**src/rtl/l1_trigger_wb_arbiter.sv**
```systemverilog
// -----------------------------------------------------------------------------
// l1_trigger_wb_arbiter
//
// Round-robin Wishbone arbiter that shares the single L1 trigger interconnect
// target port (15-bit address, 32-bit data) between NUM_HOSTS requesters.
// Only one transaction is outstanding at a time. Every downstream signal comes
// straight from a flop, so there is no combinational path from a host to the
// downstream port.
//
// Optional feature: define L1_ARB_TIMEOUT_EN to add a watchdog. If a downstream
// access is not answered within TIMEOUT_CYCLES WAIT cycles, it ends as an error
// to the owning host with read data 32'hDEADBEEF. Without the macro, WAIT holds
// until the target answers.
//
// Ports
//   wb_clk_i, wb_rst_ni       clock; asynchronous active-low reset
//   host_cyc_i/stb_i/we_i     per-host Wishbone request; request = cyc & stb
//   host_adr_i/dat_i/sel_i    per-host fields, host i at [15*i], [32*i], [4*i]
//   host_ack_o/err_o          per-host one-cycle response pulse
//   host_rty_o                always 0
//   host_dat_o                shared read data, valid with ack/err and held
//                             until the next response
//   wb_*_o / wb_*_i           downstream Wishbone target port
//   grant_o                   one-hot owner; 0 while idle
//   busy_o                    1 while a transaction is in progress
//   dbg_state_o               FSM state (0 IDLE, 1 ISSUE, 2 WAIT, 3 RESP)
//
// Handshake: a host raises cyc&stb and holds its fields stable until it sees
// its ack/err pulse. Requests are sampled only in IDLE. A host that drops cyc
// before its response loses that response. The downstream cycle still runs to
// completion, because a Wishbone access cannot be aborted.
// -----------------------------------------------------------------------------
module l1_trigger_wb_arbiter #(
   parameter int NUM_HOSTS      = 2,
   parameter int TIMEOUT_CYCLES = 1024
) (
   input  logic                      wb_clk_i,
   input  logic                      wb_rst_ni,
   input  logic [NUM_HOSTS-1:0]      host_cyc_i,
   input  logic [NUM_HOSTS-1:0]      host_stb_i,
   input  logic [NUM_HOSTS-1:0]      host_we_i,
   input  logic [NUM_HOSTS*15-1:0]   host_adr_i,
   input  logic [NUM_HOSTS*32-1:0]   host_dat_i,
   input  logic [NUM_HOSTS*4-1:0]    host_sel_i,
   output logic [NUM_HOSTS-1:0]      host_ack_o,
   output logic [NUM_HOSTS-1:0]      host_err_o,
   output logic [NUM_HOSTS-1:0]      host_rty_o,
   output logic [31:0]               host_dat_o,
   output logic                      wb_cyc_o,
   output logic                      wb_stb_o,
   output logic                      wb_we_o,
   output logic [14:0]               wb_adr_o,
   output logic [31:0]               wb_dat_o,
   output logic [3:0]                wb_sel_o,
   input  logic                      wb_ack_i,
   input  logic                      wb_err_i,
   input  logic [31:0]               wb_dat_i,
   output logic [NUM_HOSTS-1:0]      grant_o,
   output logic                      busy_o,
   output logic [1:0]                dbg_state_o
);

   localparam int PW = (NUM_HOSTS > 1) ? $clog2(NUM_HOSTS) : 1;

   typedef enum logic [1:0] {
      S_IDLE  = 2'd0,
      S_ISSUE = 2'd1,
      S_WAIT  = 2'd2,
      S_RESP  = 2'd3
   } state_t;

   state_t                 state_q, state_d;
   logic [NUM_HOSTS-1:0]   req;
   logic [PW-1:0]          rr_q, owner_q, pick_idx;
   logic                   pick_valid;
   logic                   pick_we;
   logic [14:0]            pick_adr;
   logic [31:0]            pick_dat;
   logic [3:0]             pick_sel;
   logic                   abort_q, owner_lost, bus_done, timeout_hit;

   logic                   wb_cyc_q, wb_we_q;
   logic [14:0]            wb_adr_q;
   logic [31:0]            wb_dat_q, rdat_q;
   logic [3:0]             wb_sel_q;
   logic [NUM_HOSTS-1:0]   grant_q, ack_q, err_q;

   assign req = host_cyc_i & host_stb_i;

   // Scan from the highest offset down, so the requester nearest the
   // round-robin pointer is the one assigned last and wins.
   always_comb begin : pick_owner
      pick_valid = 1'b0;
      pick_idx   = '0;
      for (int k = NUM_HOSTS - 1; k >= 0; k--) begin
         if (req[(int'(rr_q) + k) % NUM_HOSTS]) begin
            pick_valid = 1'b1;
            pick_idx   = PW'((int'(rr_q) + k) % NUM_HOSTS);
         end
      end
   end

   always_comb begin : pick_fields
      pick_we  = 1'b0;
      pick_adr = '0;
      pick_dat = '0;
      pick_sel = '0;
      for (int i = 0; i < NUM_HOSTS; i++) begin
         if (pick_idx == PW'(i)) begin
            pick_we  = host_we_i[i];
            pick_adr = host_adr_i[15*i +: 15];
            pick_dat = host_dat_i[32*i +: 32];
            pick_sel = host_sel_i[4*i +: 4];
         end
      end
   end

   // A response is delivered only if the owner kept cyc high for the whole
   // access, including the cycle in which the access completes.
   assign owner_lost = abort_q | ~host_cyc_i[owner_q];
   assign bus_done   = wb_ack_i | wb_err_i;

`ifdef L1_ARB_TIMEOUT_EN
   localparam int CW = $clog2(TIMEOUT_CYCLES + 1);
   logic [CW-1:0] tmo_cnt_q;

   // The count is 0 in the first WAIT cycle. When it reaches
   // TIMEOUT_CYCLES-1, that is the last WAIT cycle allowed.
   assign timeout_hit = (state_q == S_WAIT) && !bus_done &&
                        (tmo_cnt_q == CW'(TIMEOUT_CYCLES - 1));

   always_ff @(posedge wb_clk_i or negedge wb_rst_ni) begin
      if (!wb_rst_ni) begin
         tmo_cnt_q <= '0;
      end else if (state_q == S_ISSUE) begin
         tmo_cnt_q <= '0;
      end else if (state_q == S_WAIT) begin
         tmo_cnt_q <= tmo_cnt_q + 1'b1;
      end
   end
`else
   // No watchdog in this build. This expression is constant false. It refers
   // to TIMEOUT_CYCLES so that both builds share one parameter list.
   assign timeout_hit = (TIMEOUT_CYCLES < 0);
`endif

   always_comb begin : fsm_next
      state_d = state_q;
      case (state_q)
         S_IDLE:  if (pick_valid) state_d = S_ISSUE;
         S_ISSUE: state_d = S_WAIT;
         S_WAIT:  if (bus_done || timeout_hit) state_d = S_RESP;
         S_RESP:  state_d = S_IDLE;
         default: state_d = S_IDLE;
      endcase
   end

   always_ff @(posedge wb_clk_i or negedge wb_rst_ni) begin
      if (!wb_rst_ni) begin
         state_q  <= S_IDLE;
         rr_q     <= '0;
         owner_q  <= '0;
         abort_q  <= 1'b0;
         wb_cyc_q <= 1'b0;
         wb_we_q  <= 1'b0;
         wb_adr_q <= '0;
         wb_dat_q <= '0;
         wb_sel_q <= '0;
         grant_q  <= '0;
         ack_q    <= '0;
         err_q    <= '0;
         rdat_q   <= '0;
      end else begin
         state_q <= state_d;
         ack_q   <= '0;
         err_q   <= '0;
         case (state_q)
            S_IDLE: begin
               if (pick_valid) begin
                  owner_q  <= pick_idx;
                  wb_cyc_q <= 1'b1;
                  wb_we_q  <= pick_we;
                  wb_adr_q <= pick_adr;
                  wb_dat_q <= pick_dat;
                  wb_sel_q <= pick_sel;
                  grant_q  <= NUM_HOSTS'(1) << pick_idx;
                  abort_q  <= 1'b0;
               end
            end
            S_ISSUE: begin
               if (owner_lost) abort_q <= 1'b1;
            end
            S_WAIT: begin
               if (owner_lost) abort_q <= 1'b1;
               if (bus_done) begin
                  // If ack and err arrive together, err wins.
                  wb_cyc_q <= 1'b0;
                  if (!owner_lost) begin
                     ack_q[owner_q] <= wb_ack_i & ~wb_err_i;
                     err_q[owner_q] <= wb_err_i;
                     rdat_q         <= wb_we_q ? 32'h0 : wb_dat_i;
                  end
               end else if (timeout_hit) begin
                  wb_cyc_q <= 1'b0;
                  if (!owner_lost) begin
                     err_q[owner_q] <= 1'b1;
                     rdat_q         <= 32'hDEAD_BEEF;
                  end
               end
            end
            S_RESP: begin
               grant_q <= '0;
               rr_q    <= (owner_q == PW'(NUM_HOSTS - 1)) ? '0 : owner_q + 1'b1;
            end
            default: ;
         endcase
      end
   end

   assign wb_cyc_o    = wb_cyc_q;
   assign wb_stb_o    = wb_cyc_q;
   assign wb_we_o     = wb_we_q;
   assign wb_adr_o    = wb_adr_q;
   assign wb_dat_o    = wb_dat_q;
   assign wb_sel_o    = wb_sel_q;
   assign host_ack_o  = ack_q;
   assign host_err_o  = err_q;
   assign host_rty_o  = '0;
   assign host_dat_o  = rdat_q;
   assign grant_o     = grant_q;
   assign busy_o      = (state_q != S_IDLE);
   assign dbg_state_o = state_q;

endmodule

```
**config.mk**
```make
export PLATFORM = asap7
export DESIGN_NAME = l1_trigger_wb_arbiter
export DESIGN_NICKNAME = d
export VERILOG_FILES = /design/src/rtl/l1_trigger_wb_arbiter.sv
export SDC_FILE = /design/constraint.sdc
export NUM_CORES = 1
export LEC_CHECK = 0
export ABC_AREA = 1
export BUFFER_PORTS_ARGS = -buffer_cell BUFx2_ASAP7_75t_R
export CAP_MARGIN = 40
export CORE_MARGIN = 3
export CORE_UTILIZATION = 50
export CORNER = BC
export DETAILED_ROUTE_END_ITERATION = 6
export GPL_TIMING_DRIVEN = 0
export PLACE_DENSITY = 0.77
export SETUP_SLACK_MARGIN = 15.0
export SLEW_MARGIN = 20
export SYNTH_ARGS = -nofsm -noshare
export SYNTH_HDL_FRONTEND = slang
export SYNTH_SLANG_ARGS = --single-unit
```
**constraint.sdc**
```tcl
# times in ps, capacitances in fF
create_clock -name wb_clk_i -period 230 [get_ports wb_clk_i]
set_input_delay 23 -clock wb_clk_i [delete_from_list [all_inputs] [get_ports wb_clk_i]]
set_output_delay 23 -clock wb_clk_i [all_outputs]
set_load 10 [all_outputs]
```
Word level (Yosys, flattened, before mapping)
Index checks and enable logic that the tools add are counted. Widths: inputs -> output; s select.

Register bits: 96. Output and inout port bits: 97. Word-level logic and storage cells: 87.

Add/subtract/negate cells: 2. $lt $le $gt $ge: 4. Equal/unequal tests: 6. Shift operators: 1. Multiplexer cells: 38. Bitwise logic cells: 10. Reductions and logical operators: 13.

Operator list (number): $mux 32 (4); $mux 1 (18); $mux 2 (9); $mux 15 (1); $reduce_and 3->1 (3); $pmux 2 s4 (1); $reduce_bool 2->1 (4); $and 2x2->2 (3); $reduce_and 2->1 (3); $eq 2x2->1 const B (2); $lt 1x2->1 const B (2); $mux 4 (1); $ne 2x2->1 const B (2); $pmux 1 s2 (2); $pmux 2 s2 (1); $lt 2x3->1 const B (1); $not 1->1 (3); $add 1x1->1 const B (2); $eq 2x1->1 const B (1); $logic_not 2->1 (1); $ne 2x1->1 const B (1); $or 1x1->1 (2); $reduce_or 2->1 (1); $shl 1x1->2 const A (1); 5 further kinds (5).

Longest topological paths before layout
Gate-level depths: netlist (run 1).

Depth in word-level cells: 10. Mapped depth: 7. Depth with buffers taken out: 5.

Least setup slack after synthesis (run 1)
No wires, ideal clock.

Path kind: reg2reg. Start: register state_q[0] (netlist: dbg_state_o[0]). End: register wb_we_q (netlist: wb_we_o). Library setup time: 15.1 ps. Arrival: 166.4 ps. Required time: 214.9 ps. Path slack: 48.5 ps. Cell stages (with the launch flop): 8. Buffers on the path: 2. Cell sequence: DFFASRHQNx1 NAND2x2 AOI21x1 BUFx6f INVx3 BUFx4f NAND2x1 OAI21x1.

Cells in the longest elaborated chain, start to end: 2.

Ends and longest elaborated chain: start: declaration (RTL line 72) `state_t state_q, state_d;`; start signal: assignment (RTL line 174) `state_q <= state_d;`; $logic_not 2->1 (RTL line 177) `case (state_q)`; $reduce_and 2->1 (no line); end signal: assignment (RTL line 182) `wb_we_q <= pick_we;`; end: declaration (RTL line 82) `logic wb_cyc_q, wb_we_q;`.

No other way between the ends. A chain may end at the register's enable or synchronous reset.

Worst setup path in the final report (run 1)
Start: register state_q[0] (netlist: dbg_state_o[0]). End: register wb_adr_q[8] (netlist: wb_adr_o[8]).

Cells in the longest elaborated chain, start to end: 2.

Ends and longest elaborated chain: $logic_not 2->1 (RTL line 177); $reduce_and 2->1 (no line); end signal: assignment (RTL line 183) `wb_adr_q <= pick_adr;`; end: declaration (RTL line 83) `logic [14:0] wb_adr_q;`.

No other way between the ends.

==> report_table.html, run 1 <==
<table>
<tr><th>Metric</th><th>Value</th></tr>
<tr><th colspan="2">Timing</th></tr>
<tr><td>Number of hold violations in the final report</td><td>0</td></tr>
<tr><td>Aggregate negative setup slack</td><td>0 ps</td></tr>
<tr><td>Part of the cycle the worst path needs</td><td>0.854</td></tr>
<tr><td>Min cycle time layout</td><td>197 ps</td></tr>
<tr><td>Final max-slew violation count</td><td>0</td></tr>
<tr><td>Highest Clock Rate</td><td>approximately 5100 MHz</td></tr>
<tr><td>Worst max-slew margin expressed relative to the limit</td><td>0.737</td></tr>
<tr><td>Worst setup skew after layout</td><td>between 3 and 4 ps</td></tr>
<tr><td>Transition at the pin with the smallest max-transition slack</td><td>84.2 ps</td></tr>
<tr><td>RSZ-0062 raised after global routing</td><td>false</td></tr>
<tr><td>Number of failing setup endpoints in the final timing report</td><td>0</td></tr>
<tr><th colspan="2">Detailed routing</th></tr>
<tr><td>Remaining DRCs</td><td>0</td></tr>
<tr><td>Overall via count from detail_route</td><td>7406</td></tr>
<tr><td>Antenna Nets Post-Route</td><td>0</td></tr>
<tr><td>DRC violation total after the first TritonRoute iteration</td><td>161</td></tr>
<tr><td>Wire length reported by the detailed router</td><td>~2700 um</td></tr>
<tr><td>Routed vias/inst</td><td>5.96</td></tr>
<tr><td>Routed wire length per instance</td><td>2.19 um</td></tr>
<tr><td>Iteration count of the initial detailed-routing pass</td><td>4</td></tr>
<tr><th colspan="2">Worst setup path</th></tr>
<tr><td>Highest-delay cell along the critical path</td><td>DFFASRHQNx1</td></tr>
<tr><td>Worst reg2reg path startpoint</td><td>dbg_state_o[0]$_DFFE_PN0P_</td></tr>
<tr><td>Worst R2R Setup Slack</td><td>33 ps</td></tr>
<tr><td>Worst setup startpoint</td><td>dbg_state_o[0]$_DFFE_PN0P_</td></tr>
<tr><td>Largest stage delay on the critical path</td><td>59 ps</td></tr>
<tr><td>Category of the most critical setup path</td><td>flip-flop to flip-flop</td></tr>
<tr><td>Family with the most delay on the worst path</td><td>buffers and inverters</td></tr>
<tr><td>CP Capture Type</td><td>flip-flop</td></tr>
<tr><td>R2R Path End</td><td>wb_adr_o[8]$_DFFE_PN0P_</td></tr>
<tr><td>Top fanout value on the critical path</td><td>10</td></tr>
<tr><td>Worst endpoint data arrival time</td><td>232 ps</td></tr>
<tr><td>Data required time of the worst path</td><td>roughly 270 ps</td></tr>
<tr><td>Worst Path Buf+Inv</td><td>4</td></tr>
<tr><td>Kind of start point of the critical path</td><td>flip-flop</td></tr>
<tr><td>Worst r2r path cells</td><td>8</td></tr>
<tr><td>Ordered cell list for the critical path</td><td>NAND2x2, AOI21x1, BUFx6f, INVx3, BUFx4f, NAND2x1, OAI21x1, BUFx2</td></tr>
<tr><th colspan="2">Clock network</th></tr>
<tr><td>Clock-pin slew reported for the worst setup and hold paths after clock tree synthesis</td><td>22 ps</td></tr>
<tr><td>Setup Buffers After CTS</td><td>0</td></tr>
<tr><td>Maximum count of clock buffers along a single path</td><td>2</td></tr>
<tr><td>Source-to-sink clock delay at the later pin of the worst-skew pair</td><td>~50 ps</td></tr>
<tr><td>TritonCTS Buffers</td><td>9</td></tr>
<tr><td>H-tree level count</td><td>3</td></tr>
<tr><td>PostCTS Resize Cnt</td><td>0</td></tr>
<tr><td>Post-CTS Hold Fix Bufs</td><td>204</td></tr>
<tr><td>Master cell of the clock root buffer</td><td>BUFx4</td></tr>
<tr><td>CTS tree</td><td>built</td></tr>
<tr><td>Total clock sinks</td><td>96</td></tr>
<tr><th colspan="2">Global route</th></tr>
<tr><td>Global-route wire length before repair</td><td>3960 um</td></tr>
<tr><td>Via count of the first global-routing pass</td><td>7197</td></tr>
<tr><td>Pin count of the biggest net entering global routing</td><td>40</td></tr>
<tr><td>Aggregate global-route resource usage</td><td>0.0907</td></tr>
<tr><td>Congestion Overflow GR</td><td>0</td></tr>
<tr><th colspan="2">Logic synthesis</th></tr>
<tr><td>Post-synthesis sequential area ratio</td><td>0.448</td></tr>
<tr><td>Average size of a mapped cell</td><td>0.141 um^2</td></tr>
<tr><td>Synth warnings</td><td>1</td></tr>
<tr><td>Netlist area before placement</td><td>81.2 um^2</td></tr>
<tr><td>Cell count after synthesis</td><td>574</td></tr>
<tr><td>Register bit count reported by yosys</td><td>96</td></tr>
<tr><td>Count of different cell masters after synthesis</td><td>24</td></tr>
<tr><th colspan="2">Worst hold path</th></tr>
<tr><td>Startpoint of the most critical hold path</td><td>host_dat_i[12]</td></tr>
<tr><td>Worst hold path depth</td><td>4</td></tr>
<tr><td>Hold-critical path endpoint</td><td>wb_dat_o[12]$_DFFE_PN0P_</td></tr>
<tr><td>Type of the worst min-delay path</td><td>input port to flip-flop</td></tr>
<tr><th colspan="2">Floorplan</th></tr>
<tr><td>Initial core utilization</td><td>0.515</td></tr>
<tr><td>Die Height</td><td>18.7 um</td></tr>
<tr><td>FP Rows</td><td>46</td></tr>
<tr><td>Core Footprint</td><td>~160 um^2</td></tr>
<tr><td>Die X</td><td>18.7 um</td></tr>
<tr><td>Die Area</td><td>351 um^2</td></tr>
<tr><td>Total I/O pin count</td><td>~240</td></tr>
<tr><th colspan="2">Cells and area</th></tr>
<tr><td>Nets</td><td>1291</td></tr>
<tr><td>Area growth syn-to-layout</td><td>53.0%</td></tr>
<tr><td>Inserted Diodes</td><td>0</td></tr>
<tr><td>Post-route cell area</td><td>124 um^2</td></tr>
<tr><td>Share of layout cells above drive strength 1</td><td>0.487</td></tr>
<tr><th colspan="2">Job</th></tr>
<tr><td>MaxCap Viol Count</td><td>0</td></tr>
<tr><th colspan="2">Placed design</th></tr>
<tr><td>Routability-driven placement congestion ratio</td><td>0.573</td></tr>
<tr><td>Count of input and output buffers</td><td>238</td></tr>
<tr><td>DPL Wire Length</td><td>2020 um</td></tr>
<tr><td>Area after detailed placement</td><td>106 um^2</td></tr>
<tr><th colspan="2">Power</th></tr>
<tr><td>Power density over cell area</td><td>36900 nW/um^2</td></tr>
<tr><td>Leakage power summed over all cells</td><td>62.0 nW</td></tr>
<tr><td>Worst-case vdd ir drop</td><td>9.22 mV</td></tr>
<tr><th colspan="2">Run status</th></tr>
<tr><td>Run status</td><td>complete, no violations</td></tr>
</table>
-- cells in the final DEF (no fill, tap or decap), types with 9 or more instances in the layout --
cell type / n
NAND3x1: 32
NAND2x1: 58
OAI21x1: 141
INVx1: 97
DFFASRHQNx1: 96
BUFx3: 10
BUFx4: 9
NOR2x1: 58
AND2x2: 34
BUFx2: 481
TIEHIx1: 96
-- metrics by stage --
step	worst slack [ps]	hold WS (ps)	power, mW	cells	util
2_1_floorplan	48.5	6.10	3.36	670	-
3_3_place_gp	55.3	37.8	3.92	1000	0.669
3_5_place_dp	52.5	29.6	3.95	1002	0.673
4_1_cts	35.5	-1.90	4.57	1221	0.778
5_1_grt	26.9	0.00711	4.72	1243	0.788
6_report	33.5	1.24	4.58	1243	0.788
-- final cells by class --
| class | instances | area, um^2 |
|---|---|---|
| Sequential cell | 96 | 36.4 |
| Multi-Input combinational cell | 337 | 36.3 |
| Timing Repair Buffer | 466 | 34.5 |
| Fill cell | 713 | 33.4 |
| Inverter | 100 | 4.45 |
| Tie cell | 98 | 4.29 |
| Buffer | 39 | 3.89 |
| Tap cell | 92 | 2.68 |
| Clock buffer | 13 | 1.52 |
| Clock inverter | 2 | 0.160 |
-- power breakdown --
| part | total [mW] | internal [mW] | switching [mW] |
|---|---|---|---|
| Clock | 0.373 | 0.163 | 0.210 |
| Sequential | 1.22 | 1.05 | 0.170 |
| Combinational | 2.99 | 0.952 | 2.04 |
-- synthesized netlist by cell type (all sizes together) --
master,count,share of area
NAND2,60,0.066
AOI21,3,0.0043
NAND3,32,0.063
AND3,2,0.0022
OAI21,141,0.20
BUF,39,0.048
TIELO,1,0.00054
OAI22,1,0.0018
AND4,2,0.0025
AND2,35,0.038
AO21,2,0.0022
NOR2,59,0.064
DFFASRHQN,96,0.45
TIEHI,1,0.00054
INV,100,0.055
-- flip-flops by register name, summed over array words and instances (netlist names) --
signal       cells
wb_sel_o         4
grant_o          2
owner_q          1
rr_q             1
wb_adr_o        15
abort_q          1
wb_cyc_o         1
dbg_state_o      2
wb_we_o          1
host_ack_o       2
host_dat_o      32
host_err_o       2
wb_dat_o        32
-- tightest hold or removal path, delay by kind of cell --
kind            cells  cell delay (ps)
buf+inv             2               25
compound gates      2               17
-- how the worst max path moves through the flow --
stage / end / cells past startpoint / slack, ps
2_1_floorplan: wb_we_o$_DFFE_PN0P_ / 7 / 49
3_3_place_gp: wb_dat_o[6]$_DFFE_PN0P_ / 7 / 55
3_5_place_dp: wb_sel_o[0]$_DFFE_PN0P_ / 7 / 53
4_1_cts: wb_sel_o[0]$_DFFE_PN0P_ / 8 / 35
5_1_grt: wb_adr_o[8]$_DFFE_PN0P_ / 8 / 27
6_report: wb_adr_o[8]$_DFFE_PN0P_ / 8 / 33
-- logic make-up (layout without fill, tap and decap cells) --
| logic type | after synthesis | after routing | synth area share |
|---|---|---|---|
| AND/OR/NAND/NOR | 190 | 190 | 0.237 |
| AO/OA/AOI/OAI | 147 | 147 | 0.211 |
| buffers and inverters | 139 | 620 | 0.103 |
| flip-flops | 96 | 96 | 0.448 |
| other | 2 | 98 | 0.00108 |
-- routing by layer --
metal	routed length [um]	track usage	part of all wire	vias to the layer above
M4	522	0.0750	0.19	141
M5	228	0.0478	0.084	2
M3	1210	0.167	0.44	608
M6	0	0	0	0
M7	0	0	0	-
M2	764	0.160	0.28	3838
M1	-	-	-	2817
Note: power is estimated with default switching activity, not from simulation.
==> run 2, diff against run 1 <==
==> constraint.sdc (replaced) <==
# times in ps, capacitances in fF
create_clock -name wb_clk_i -period 190 [get_ports wb_clk_i]
set_input_delay 19 -clock wb_clk_i [delete_from_list [all_inputs] [get_ports wb_clk_i]]
set_output_delay 19 -clock wb_clk_i [all_outputs]
set_load 10 [all_outputs]
==> run 2 against run 1 <==
Global-route usage hardly changed; design area grew 4.5%; first-iteration DRC count down 42%; register-to-register slack worse by 18 ps; clock power is 23% higher; critical path depth shrank 2; count of clock-buffer cells in the layout is 1 higher; setup slack got worse by 18 ps; via count rose by 3.5%; critical endpoint is now wb_dat_o[31]$_DFFE_PN0P_; largest cell class unchanged; largest power group unchanged.
==> report_table.html, run 2 (same netlist as run 1, synthesis figures left out) <==
<table>
<tr><th>Metric</th><th>Value</th></tr>
<tr><th colspan="2">Timing</th></tr>
<tr><td>Transition at the pin with the smallest max-transition slack</td><td>90.5 ps (+6.33 ps)</td></tr>
<tr><td>Final max-slew violation count</td><td>0 (unchanged)</td></tr>
<tr><td>Number of failing setup endpoints in the final timing report</td><td>0 (unchanged)</td></tr>
<tr><td>RSZ-0062 raised after global routing</td><td>true</td></tr>
<tr><td>Final hold slack</td><td>4.22 ps (+2.97 ps)</td></tr>
<tr><td>Worst max-slew margin expressed relative to the limit</td><td>0.717 (-0.0198)</td></tr>
<tr><td>Number of hold violations in the final report</td><td>0 (unchanged)</td></tr>
<tr><td>Worst setup skew after layout</td><td>3.48 ps (+0.0250 ps)</td></tr>
<tr><td>Final setup slack of the worst path</td><td>15.7 ps (-17.8 ps)</td></tr>
<tr><td>Highest Clock Rate</td><td>5740 MHz (+13%)</td></tr>
<tr><td>Min cycle time layout</td><td>174 ps (-22.2 ps)</td></tr>
<tr><td>Aggregate negative setup slack</td><td>0 ps (unchanged)</td></tr>
<tr><td>Part of the cycle the worst path needs</td><td>0.917 (+0.0631)</td></tr>
<tr><th colspan="2">Detailed routing</th></tr>
<tr><td>Remaining DRCs</td><td>0 (unchanged)</td></tr>
<tr><td>Iteration count of the initial detailed-routing pass</td><td>4 (unchanged)</td></tr>
<tr><td>DRC violation total after the first TritonRoute iteration</td><td>93 (-42%)</td></tr>
<tr><td>Antenna Nets Post-Route</td><td>0 (unchanged)</td></tr>
<tr><td>Overall via count from detail_route</td><td>7666 (+3.5%)</td></tr>
<tr><td>Wire length reported by the detailed router</td><td>2860 um (+4.7%)</td></tr>
<tr><td>Routed vias/inst</td><td>5.94 (-0.34%)</td></tr>
<tr><td>Routed wire length per instance</td><td>2.21 um (+0.76%)</td></tr>
<tr><th colspan="2">Cells and area</th></tr>
<tr><td>Share of layout cells above drive strength 1</td><td>0.510 (+0.0222)</td></tr>
<tr><td>Top library cells by usage in the layout, fill and taps aside</td><td>BUFx2 (503), OAI21x1 (141), INVx1 (97), DFFASRHQNx1 (96), TIEHIx1 (96)</td></tr>
<tr><td>Sequential standard cell area</td><td>36.4 um^2 (unchanged)</td></tr>
<tr><td>Final Core Density</td><td>0.824 (+0.0356)</td></tr>
<tr><td>Area growth syn-to-layout</td><td>60.0%</td></tr>
<tr><td>Post-route cell area</td><td>130 um^2 (+4.5%)</td></tr>
<tr><td>Non-Filler Instances</td><td>1291 (+3.9%)</td></tr>
<tr><td>Inserted Diodes</td><td>0 (unchanged)</td></tr>
<tr><td>Most common cell after layout, fill and taps aside</td><td>BUFx2</td></tr>
<tr><td>Nets</td><td>1338 (+3.6%)</td></tr>
<tr><td>Combined area of the multi-input logic cells</td><td>36.5 um^2 (+0.32%)</td></tr>
<tr><td>Number of filler instances in the final layout</td><td>707 (-0.84%)</td></tr>
<tr><th colspan="2">Worst hold path</th></tr>
<tr><td>Type of the worst min-delay path</td><td>input port to flip-flop</td></tr>
<tr><th colspan="2">Placed design</th></tr>
<tr><td>Number of cells after detailed placement</td><td>1002 (unchanged)</td></tr>
<tr><td>DPL Wire Length</td><td>2020 um (+0.24%)</td></tr>
<tr><td>Area after detailed placement</td><td>107 um^2 (+0.95%)</td></tr>
<tr><td>Count of input and output buffers</td><td>238 (unchanged)</td></tr>
<tr><td>Routability-driven placement congestion ratio</td><td>0.559 (-2.5%)</td></tr>
<tr><td>Setup WS pre-CTS</td><td>14.5 ps (-38.0 ps)</td></tr>
<tr><th colspan="2">Clock network</th></tr>
<tr><td>TritonCTS Buffers</td><td>9 (unchanged)</td></tr>
<tr><td>Maximum count of clock buffers along a single path</td><td>2 (unchanged)</td></tr>
<tr><td>Source-to-sink clock delay at the later pin of the worst-skew pair</td><td>49 ps (about the same)</td></tr>
<tr><td>Total clock sinks</td><td>96 (unchanged)</td></tr>
<tr><td>Master cell of the clock root buffer</td><td>BUFx4</td></tr>
<tr><td>CTS tree</td><td>built</td></tr>
<tr><td>H-tree level count</td><td>3 (unchanged)</td></tr>
<tr><td>Clock-pin slew reported for the worst setup and hold paths after clock tree synthesis</td><td>22 ps (about the same)</td></tr>
<tr><th colspan="2">Job</th></tr>
<tr><td>MaxCap Viol Count</td><td>0 (unchanged)</td></tr>
<tr><th colspan="2">Worst setup path</th></tr>
<tr><td>Top fanout value on the critical path</td><td>10 (unchanged)</td></tr>
<tr><td>Ordered cell list for the critical path</td><td>NAND2x2, AOI21x1, BUFx6f, BUFx3, OAI21x1, OAI21x1</td></tr>
<tr><td>Worst R2R Setup Slack</td><td>16 ps (-18 ps)</td></tr>
<tr><td>Family with the most delay on the worst path</td><td>flip-flops</td></tr>
<tr><td>Cell with the most instances on the worst path</td><td>OAI21x1</td></tr>
<tr><td>Worst Path Buf+Inv</td><td>2 (-2)</td></tr>
<tr><td>Kind of start point of the critical path</td><td>flip-flop</td></tr>
<tr><td>CP Capture Type</td><td>flip-flop</td></tr>
<tr><td>Worst endpoint data arrival time</td><td>210 ps (-22 ps)</td></tr>
<tr><td>Data required time of the worst path</td><td>225 ps (-40 ps)</td></tr>
<tr><td>Highest-delay cell along the critical path</td><td>DFFASRHQNx1</td></tr>
<tr><td>Category of the most critical setup path</td><td>flip-flop to flip-flop</td></tr>
<tr><td>Largest stage delay on the critical path</td><td>55 ps (-4 ps)</td></tr>
<tr><th colspan="2">Power</th></tr>
<tr><td>Sum of internal, switching and leakage power</td><td>5.51 mW (+20%)</td></tr>
<tr><td>Power density over cell area</td><td>42500 nW/um^2 (+15%)</td></tr>
<tr><td>Leakage power summed over all cells</td><td>68.6 nW (+11%)</td></tr>
<tr><td>Worst-case vdd ir drop</td><td>10.6 mV (+14%)</td></tr>
<tr><th colspan="2">Floorplan</th></tr>
<tr><td>Die Height</td><td>18.7 um (unchanged)</td></tr>
<tr><td>Die Area</td><td>351 um^2 (unchanged)</td></tr>
<tr><td>Core Footprint</td><td>158 um^2 (unchanged)</td></tr>
<tr><td>FP Rows</td><td>46 (unchanged)</td></tr>
<tr><td>Initial core utilization</td><td>0.515 (unchanged)</td></tr>
<tr><td>Die X</td><td>18.7 um (unchanged)</td></tr>
<tr><td>Total I/O pin count</td><td>241 (unchanged)</td></tr>
<tr><th colspan="2">Global route</th></tr>
<tr><td>Aggregate global-route resource usage</td><td>0.0912 (+0.000483)</td></tr>
<tr><td>Pin count of the biggest net entering global routing</td><td>42 (+5.0%)</td></tr>
<tr><td>Via count of the first global-routing pass</td><td>7154 (-0.60%)</td></tr>
<tr><td>Congestion Overflow GR</td><td>0 (unchanged)</td></tr>
<tr><td>Global-route wire length before repair</td><td>3970 um (+0.33%)</td></tr>
<tr><th colspan="2">Run status</th></tr>
<tr><td>Run status</td><td>complete, no violations</td></tr>
</table>
-- run 2: changes by cell type in the layout (fill, tap and decap cells not counted), moves of 2 or more --
cell     before  now
BUFx2       481  503
BUFx3        10   24
BUFx12f       1    9
BUFx6f        7    9
NAND2x1      58   56
NAND2x2       2    4
-- run 2: metal layers --
metal,vias up,global-route usage,wire (um)
M1,2912,-,-
M6,0,0,0
M7,-,0,0
M5,2,0.0489,239
M3,635,0.167,1290
M4,150,0.0746,532
M2,3967,0.162,796
-- run 2: tightest hold or removal path, cell delays in order --
cell and delay, ps:
BUFx2 11, BUFx2 12, BUFx2 12, NOR2x1 8, OAI21x1 6
-- run 2: where the power goes --
| part | internal (mW) | switching (mW) | total [mW] | leakage, nW |
|---|---|---|---|---|
| logic | 1.12 | 2.47 | 3.59 | 56.2 |
| registers | 1.27 | 0.197 | 1.46 | 11.1 |
| clock network | 0.203 | 0.255 | 0.458 | 1.33 |
-- run 2: area by class of cell --
| type | count | area share |
|---|---|---|
| tap | 92 | 0.0207 |
| clock inverter | 2 | 0.00112 |
| clock buffer | 14 | 0.0122 |
| buffer | 39 | 0.0383 |
| tie | 98 | 0.0330 |
| inverter | 100 | 0.0348 |
| multi-input combinational | 337 | 0.281 |
| timing repair buffer | 512 | 0.298 |
| timing repair inverter | 1 | 0.000786 |
| sequential | 96 | 0.280 |
-- run 2: path summary, 6_finish.rpt --
check	cells after the start	start	endpoint
setup / recovery	6	dbg_state_o[1]$_DFFE_PN0P_	wb_dat_o[31]$_DFFE_PN0P_
hold / removal	5	host_dat_i[56]	wb_dat_o[24]$_DFFE_PN0P_
setup reg to reg	6	dbg_state_o[1]$_DFFE_PN0P_	wb_dat_o[31]$_DFFE_PN0P_
hold reg to reg	1	host_dat_o[2]$_DFFE_PN0P_	host_dat_o[2]$_DFFE_PN0P_
max in group asynchronous	6	wb_rst_ni	wb_dat_o[20]$_DFFE_PN0P_
min in group asynchronous	5	wb_rst_ni	host_dat_o[14]$_DFFE_PN0P_
-- run 2: what timing repair did --
| action | 4_1_cts | 5_1_grt |
|---|---|---|
| hold buffers | 205 | 44 |
| endpoints found under the hold margin | 113 | 22 |
| gates cloned | 0 | 5 |
| setup buffers | 4 | 15 |
| pin swaps | 1 | 3 |
| endpoints found under the setup margin | 30 | 88 |
| gates resized for setup | 2 | 17 |
==> run 3, diff against run 2 <==
--- a/config.mk
+++ b/config.mk
@@ -8,12 +8,13 @@
 export ABC_AREA = 1
 export BUFFER_PORTS_ARGS = -buffer_cell BUFx2_ASAP7_75t_R
 export CAP_MARGIN = 40
+export CORE_ASPECT_RATIO = 1.4
 export CORE_MARGIN = 3
-export CORE_UTILIZATION = 50
+export CORE_UTILIZATION = 51
 export CORNER = BC
 export DETAILED_ROUTE_END_ITERATION = 6
 export GPL_TIMING_DRIVEN = 0
-export PLACE_DENSITY = 0.77
+export PLACE_DENSITY = 0.78
 export SETUP_SLACK_MARGIN = 15.0
 export SLEW_MARGIN = 20
 export SYNTH_ARGS = -nofsm -noshare
==> run 3 against run 2 <==
Count of clock-buffer cells in the layout shrank 3; combinational power shrank 1%; global-route usage is essentially flat; power shrank 1.5%; register-to-register slack is essentially flat; setup slack lost 0.83 ps; critical path depth grew 1; sequential power is essentially flat; first-iteration DRC count grew 43%; hold slack is essentially flat.
==> report_table.html, run 3 (same netlist as run 1, synthesis figures left out) <==
<table>
<tr><th>Metric</th><th>Value</th></tr>
<tr><th colspan="2">Run status</th></tr>
<tr><td>Run status</td><td>complete, no violations</td></tr>
<tr><th colspan="2">Floorplan</th></tr>
<tr><td>Die Height</td><td>20.9 um (+12%)</td></tr>
<tr><td>FP Rows</td><td>54 (+17%)</td></tr>
<tr><td>Die Area</td><td>349 um^2 (-0.72%)</td></tr>
<tr><td>Initial core utilization</td><td>0.526 (+0.0110)</td></tr>
<tr><td>Core Footprint</td><td>154 um^2 (-2.1%)</td></tr>
<tr><td>Die X</td><td>16.7 um (-11%)</td></tr>
<tr><td>Total I/O pin count</td><td>241 (unchanged)</td></tr>
<tr><th colspan="2">Global route</th></tr>
<tr><td>Aggregate global-route resource usage</td><td>0.0908 (-0.000427)</td></tr>
<tr><td>Global-route wire length before repair</td><td>4010 um (+1.1%)</td></tr>
<tr><td>Via count of the first global-routing pass</td><td>7468 (+4.4%)</td></tr>
<tr><td>Congestion Overflow GR</td><td>0 (unchanged)</td></tr>
<tr><td>Pin count of the biggest net entering global routing</td><td>43 (+2.4%)</td></tr>
<tr><th colspan="2">Timing</th></tr>
<tr><td>Aggregate negative setup slack</td><td>0 ps (unchanged)</td></tr>
<tr><td>Number of failing setup endpoints in the final timing report</td><td>0 (unchanged)</td></tr>
<tr><td>Min cycle time layout</td><td>175 ps (+0.828 ps)</td></tr>
<tr><td>Transition at the pin with the smallest max-transition slack</td><td>66.6 ps (-23.9 ps)</td></tr>
<tr><td>Part of the cycle the worst path needs</td><td>0.922 (+0.00436)</td></tr>
<tr><td>RSZ-0062 raised after global routing</td><td>true</td></tr>
<tr><td>Worst setup skew after layout</td><td>2.49 ps (-0.991 ps)</td></tr>
<tr><td>Number of hold violations in the final report</td><td>0 (unchanged)</td></tr>
<tr><td>Highest Clock Rate</td><td>5710 MHz (-0.47%)</td></tr>
<tr><td>Worst max-slew margin expressed relative to the limit</td><td>0.792 (+0.0748)</td></tr>
<tr><td>Final max-slew violation count</td><td>0 (unchanged)</td></tr>
<tr><th colspan="2">Detailed routing</th></tr>
<tr><td>DRC violation total after the first TritonRoute iteration</td><td>133 (+43%)</td></tr>
<tr><td>Routed wire length per instance</td><td>2.19 um (-1.2%)</td></tr>
<tr><td>Overall via count from detail_route</td><td>7706 (+0.52%)</td></tr>
<tr><td>Iteration count of the initial detailed-routing pass</td><td>4 (unchanged)</td></tr>
<tr><td>Antenna Nets Post-Route</td><td>0 (unchanged)</td></tr>
<tr><td>Wire length reported by the detailed router</td><td>2840 um (-0.70%)</td></tr>
<tr><td>Remaining DRCs</td><td>0 (unchanged)</td></tr>
<tr><td>Routed vias/inst</td><td>5.94 (about the same)</td></tr>
<tr><th colspan="2">Clock network</th></tr>
<tr><td>Maximum count of clock buffers along a single path</td><td>2 (unchanged)</td></tr>
<tr><td>Clock-pin slew reported for the worst setup and hold paths after clock tree synthesis</td><td>22 ps (about the same)</td></tr>
<tr><td>CTS tree</td><td>built</td></tr>
<tr><td>Total clock sinks</td><td>96 (unchanged)</td></tr>
<tr><td>Master cell of the clock root buffer</td><td>BUFx4</td></tr>
<tr><td>H-tree level count</td><td>3 (unchanged)</td></tr>
<tr><td>TritonCTS Buffers</td><td>9 (unchanged)</td></tr>
<tr><td>Source-to-sink clock delay at the later pin of the worst-skew pair</td><td>48 ps (about the same)</td></tr>
<tr><th colspan="2">Cells and area</th></tr>
<tr><td>Inserted Diodes</td><td>0 (unchanged)</td></tr>
<tr><td>Non-Filler Instances</td><td>1297 (+0.46%)</td></tr>
<tr><td>Area growth syn-to-layout</td><td>59.2%</td></tr>
<tr><td>Most common cell after layout, fill and taps aside</td><td>BUFx2</td></tr>
<tr><td>Share of layout cells above drive strength 1</td><td>0.504 (-0.00581)</td></tr>
<tr><td>Top library cells by usage in the layout, fill and taps aside</td><td>BUFx2 (502), OAI21x1 (141), INVx1 (97), DFFASRHQNx1 (96), TIEHIx1 (96)</td></tr>
<tr><td>Post-route cell area</td><td>129 um^2 (-0.45%)</td></tr>
<tr><td>Final Core Density</td><td>0.837 (+0.0138)</td></tr>
<tr><td>Nets</td><td>1330 (-0.60%)</td></tr>
<tr><th colspan="2">Power</th></tr>
<tr><td>Leakage power summed over all cells</td><td>67.5 nW (-1.6%)</td></tr>
<tr><td>Power density over cell area</td><td>42000 nW/um^2 (-1.1%)</td></tr>
<tr><td>Sum of internal, switching and leakage power</td><td>5.43 mW (-1.5%)</td></tr>
<tr><td>Worst-case vdd ir drop</td><td>22.6 mV (+110%)</td></tr>
<tr><th colspan="2">Placed design</th></tr>
<tr><td>Routability-driven placement congestion ratio</td><td>0.559 (-0.13%)</td></tr>
<tr><td>Count of input and output buffers</td><td>238 (unchanged)</td></tr>
<tr><td>DPL Wire Length</td><td>2050 um (+1.4%)</td></tr>
<tr><td>Number of cells after detailed placement</td><td>1018 (+1.6%)</td></tr>
<tr><td>Area after detailed placement</td><td>108 um^2 (+0.44%)</td></tr>
<tr><th colspan="2">Worst setup path</th></tr>
<tr><td>Ordered cell list for the critical path</td><td>NAND2x2, AOI21x1, BUFx6f, BUFx12f, BUFx6f, OAI21x1, OAI21x1</td></tr>
<tr><td>Kind of start point of the critical path</td><td>flip-flop</td></tr>
<tr><td>Worst Path Buf+Inv</td><td>3 (+1)</td></tr>
<tr><td>Top fanout value on the critical path</td><td>9 (-1)</td></tr>
<tr><td>Largest stage delay on the critical path</td><td>58 ps (+3 ps)</td></tr>
<tr><td>Highest-delay cell along the critical path</td><td>DFFASRHQNx1</td></tr>
<tr><td>Worst endpoint data arrival time</td><td>210 ps (about the same)</td></tr>
<tr><td>Data required time of the worst path</td><td>225 ps (about the same)</td></tr>
<tr><td>CP Capture Type</td><td>flip-flop</td></tr>
<tr><td>Family with the most delay on the worst path</td><td>flip-flops</td></tr>
<tr><td>Category of the most critical setup path</td><td>flip-flop to flip-flop</td></tr>
<tr><th colspan="2">Worst hold path</th></tr>
<tr><td>Type of the worst min-delay path</td><td>input port to flip-flop</td></tr>
<tr><th colspan="2">Job</th></tr>
<tr><td>MaxCap Viol Count</td><td>0 (unchanged)</td></tr>
</table>
## run 3: cell count changes in the layout (fill, tap and decap cells not counted), moves of 2 or more
cell,before,now
BUFx3,24,21
BUFx4f,6,1
NAND2x2,4,2
BUFx8,3,1
NAND2x1,56,58
BUFx12f,9,11
## run 3: path summary, 6_finish.rpt
kind / depth (start not counted) / startpoint / end / slack [ps]
worst max register to register: 7 / dbg_state_o[0]$_DFFE_PN0P_ / wb_adr_o[1]$_DFFE_PN0P_ / 15
worst min register to register: 1 / host_dat_o[28]$_DFFE_PN0P_ / host_dat_o[28]$_DFFE_PN0P_ / 38
worst min-delay path: 5 / host_dat_i[52] / wb_dat_o[20]$_DFFE_PN0P_ / 4
worst max-delay path: 7 / dbg_state_o[0]$_DFFE_PN0P_ / wb_adr_o[1]$_DFFE_PN0P_ / 15
min in group asynchronous: 5 / wb_rst_ni / host_dat_o[14]$_DFFE_PN0P_ / 9
max in group asynchronous: 6 / wb_rst_ni / host_dat_o[23]$_DFFE_PN0P_ / 125
## run 3: worst reg2reg max path: cells and delay by family (launching register included)
kind                   cells  stage delay (ps)
buffers and inverters      3               52
AO/OA/AOI/OAI              3               37
AND/OR/NAND/NOR            1               15
flip-flops                 1               58
## run 3: metal layers
layer	wire length (um)	global-route usage	vias to the layer above
M5	284	0.0574	4
M1	-	-	2894
M7	0	0	-
M3	1330	0.175	592
M2	777	0.151	4025
M6	0	0	0
M4	440	0.0656	191
## run 3: cell type report
type | instances | area [um^2]
clock inverter | 3 | 0.233
sequential | 96 | 36.4
multi-input combinational | 337 | 36.3
inverter | 100 | 4.49
tie | 98 | 4.29
clock buffer | 11 | 1.17
tap | 108 | 3.15
fill | 627 | 25.1
buffer | 39 | 5.38
timing repair buffer | 505 | 37.8
## run 3: what timing repair did
item / 4_1_cts / 5_1_grt
setup endpoints to repair: 27 / 86
cloned: 0 / 2
pin swaps: 0 / 3
resized for setup: 2 / 16
hold buffers: 209 / 40
endpoints found under the hold margin: 132 / 21
setup buffers: 3 / 11
## run 3: power breakdown
part	total [mW]	internal [mW]	switching (mW)	leakage, nW
sequential	1.47	1.27	0.203	11.1
combinational	3.55	1.11	2.45	55.4
clock	0.406	0.153	0.253	1.04
## run 3: per-stage QoR
step                      hold slack, ps  setup slack [ps]
after floorplan                     2.10              14.2
after global placement              34.2              16.0
after detailed placement            22.6              13.6
after CTS                          -18.0              14.6
after global routing                3.37              8.22
final                               4.20              14.8
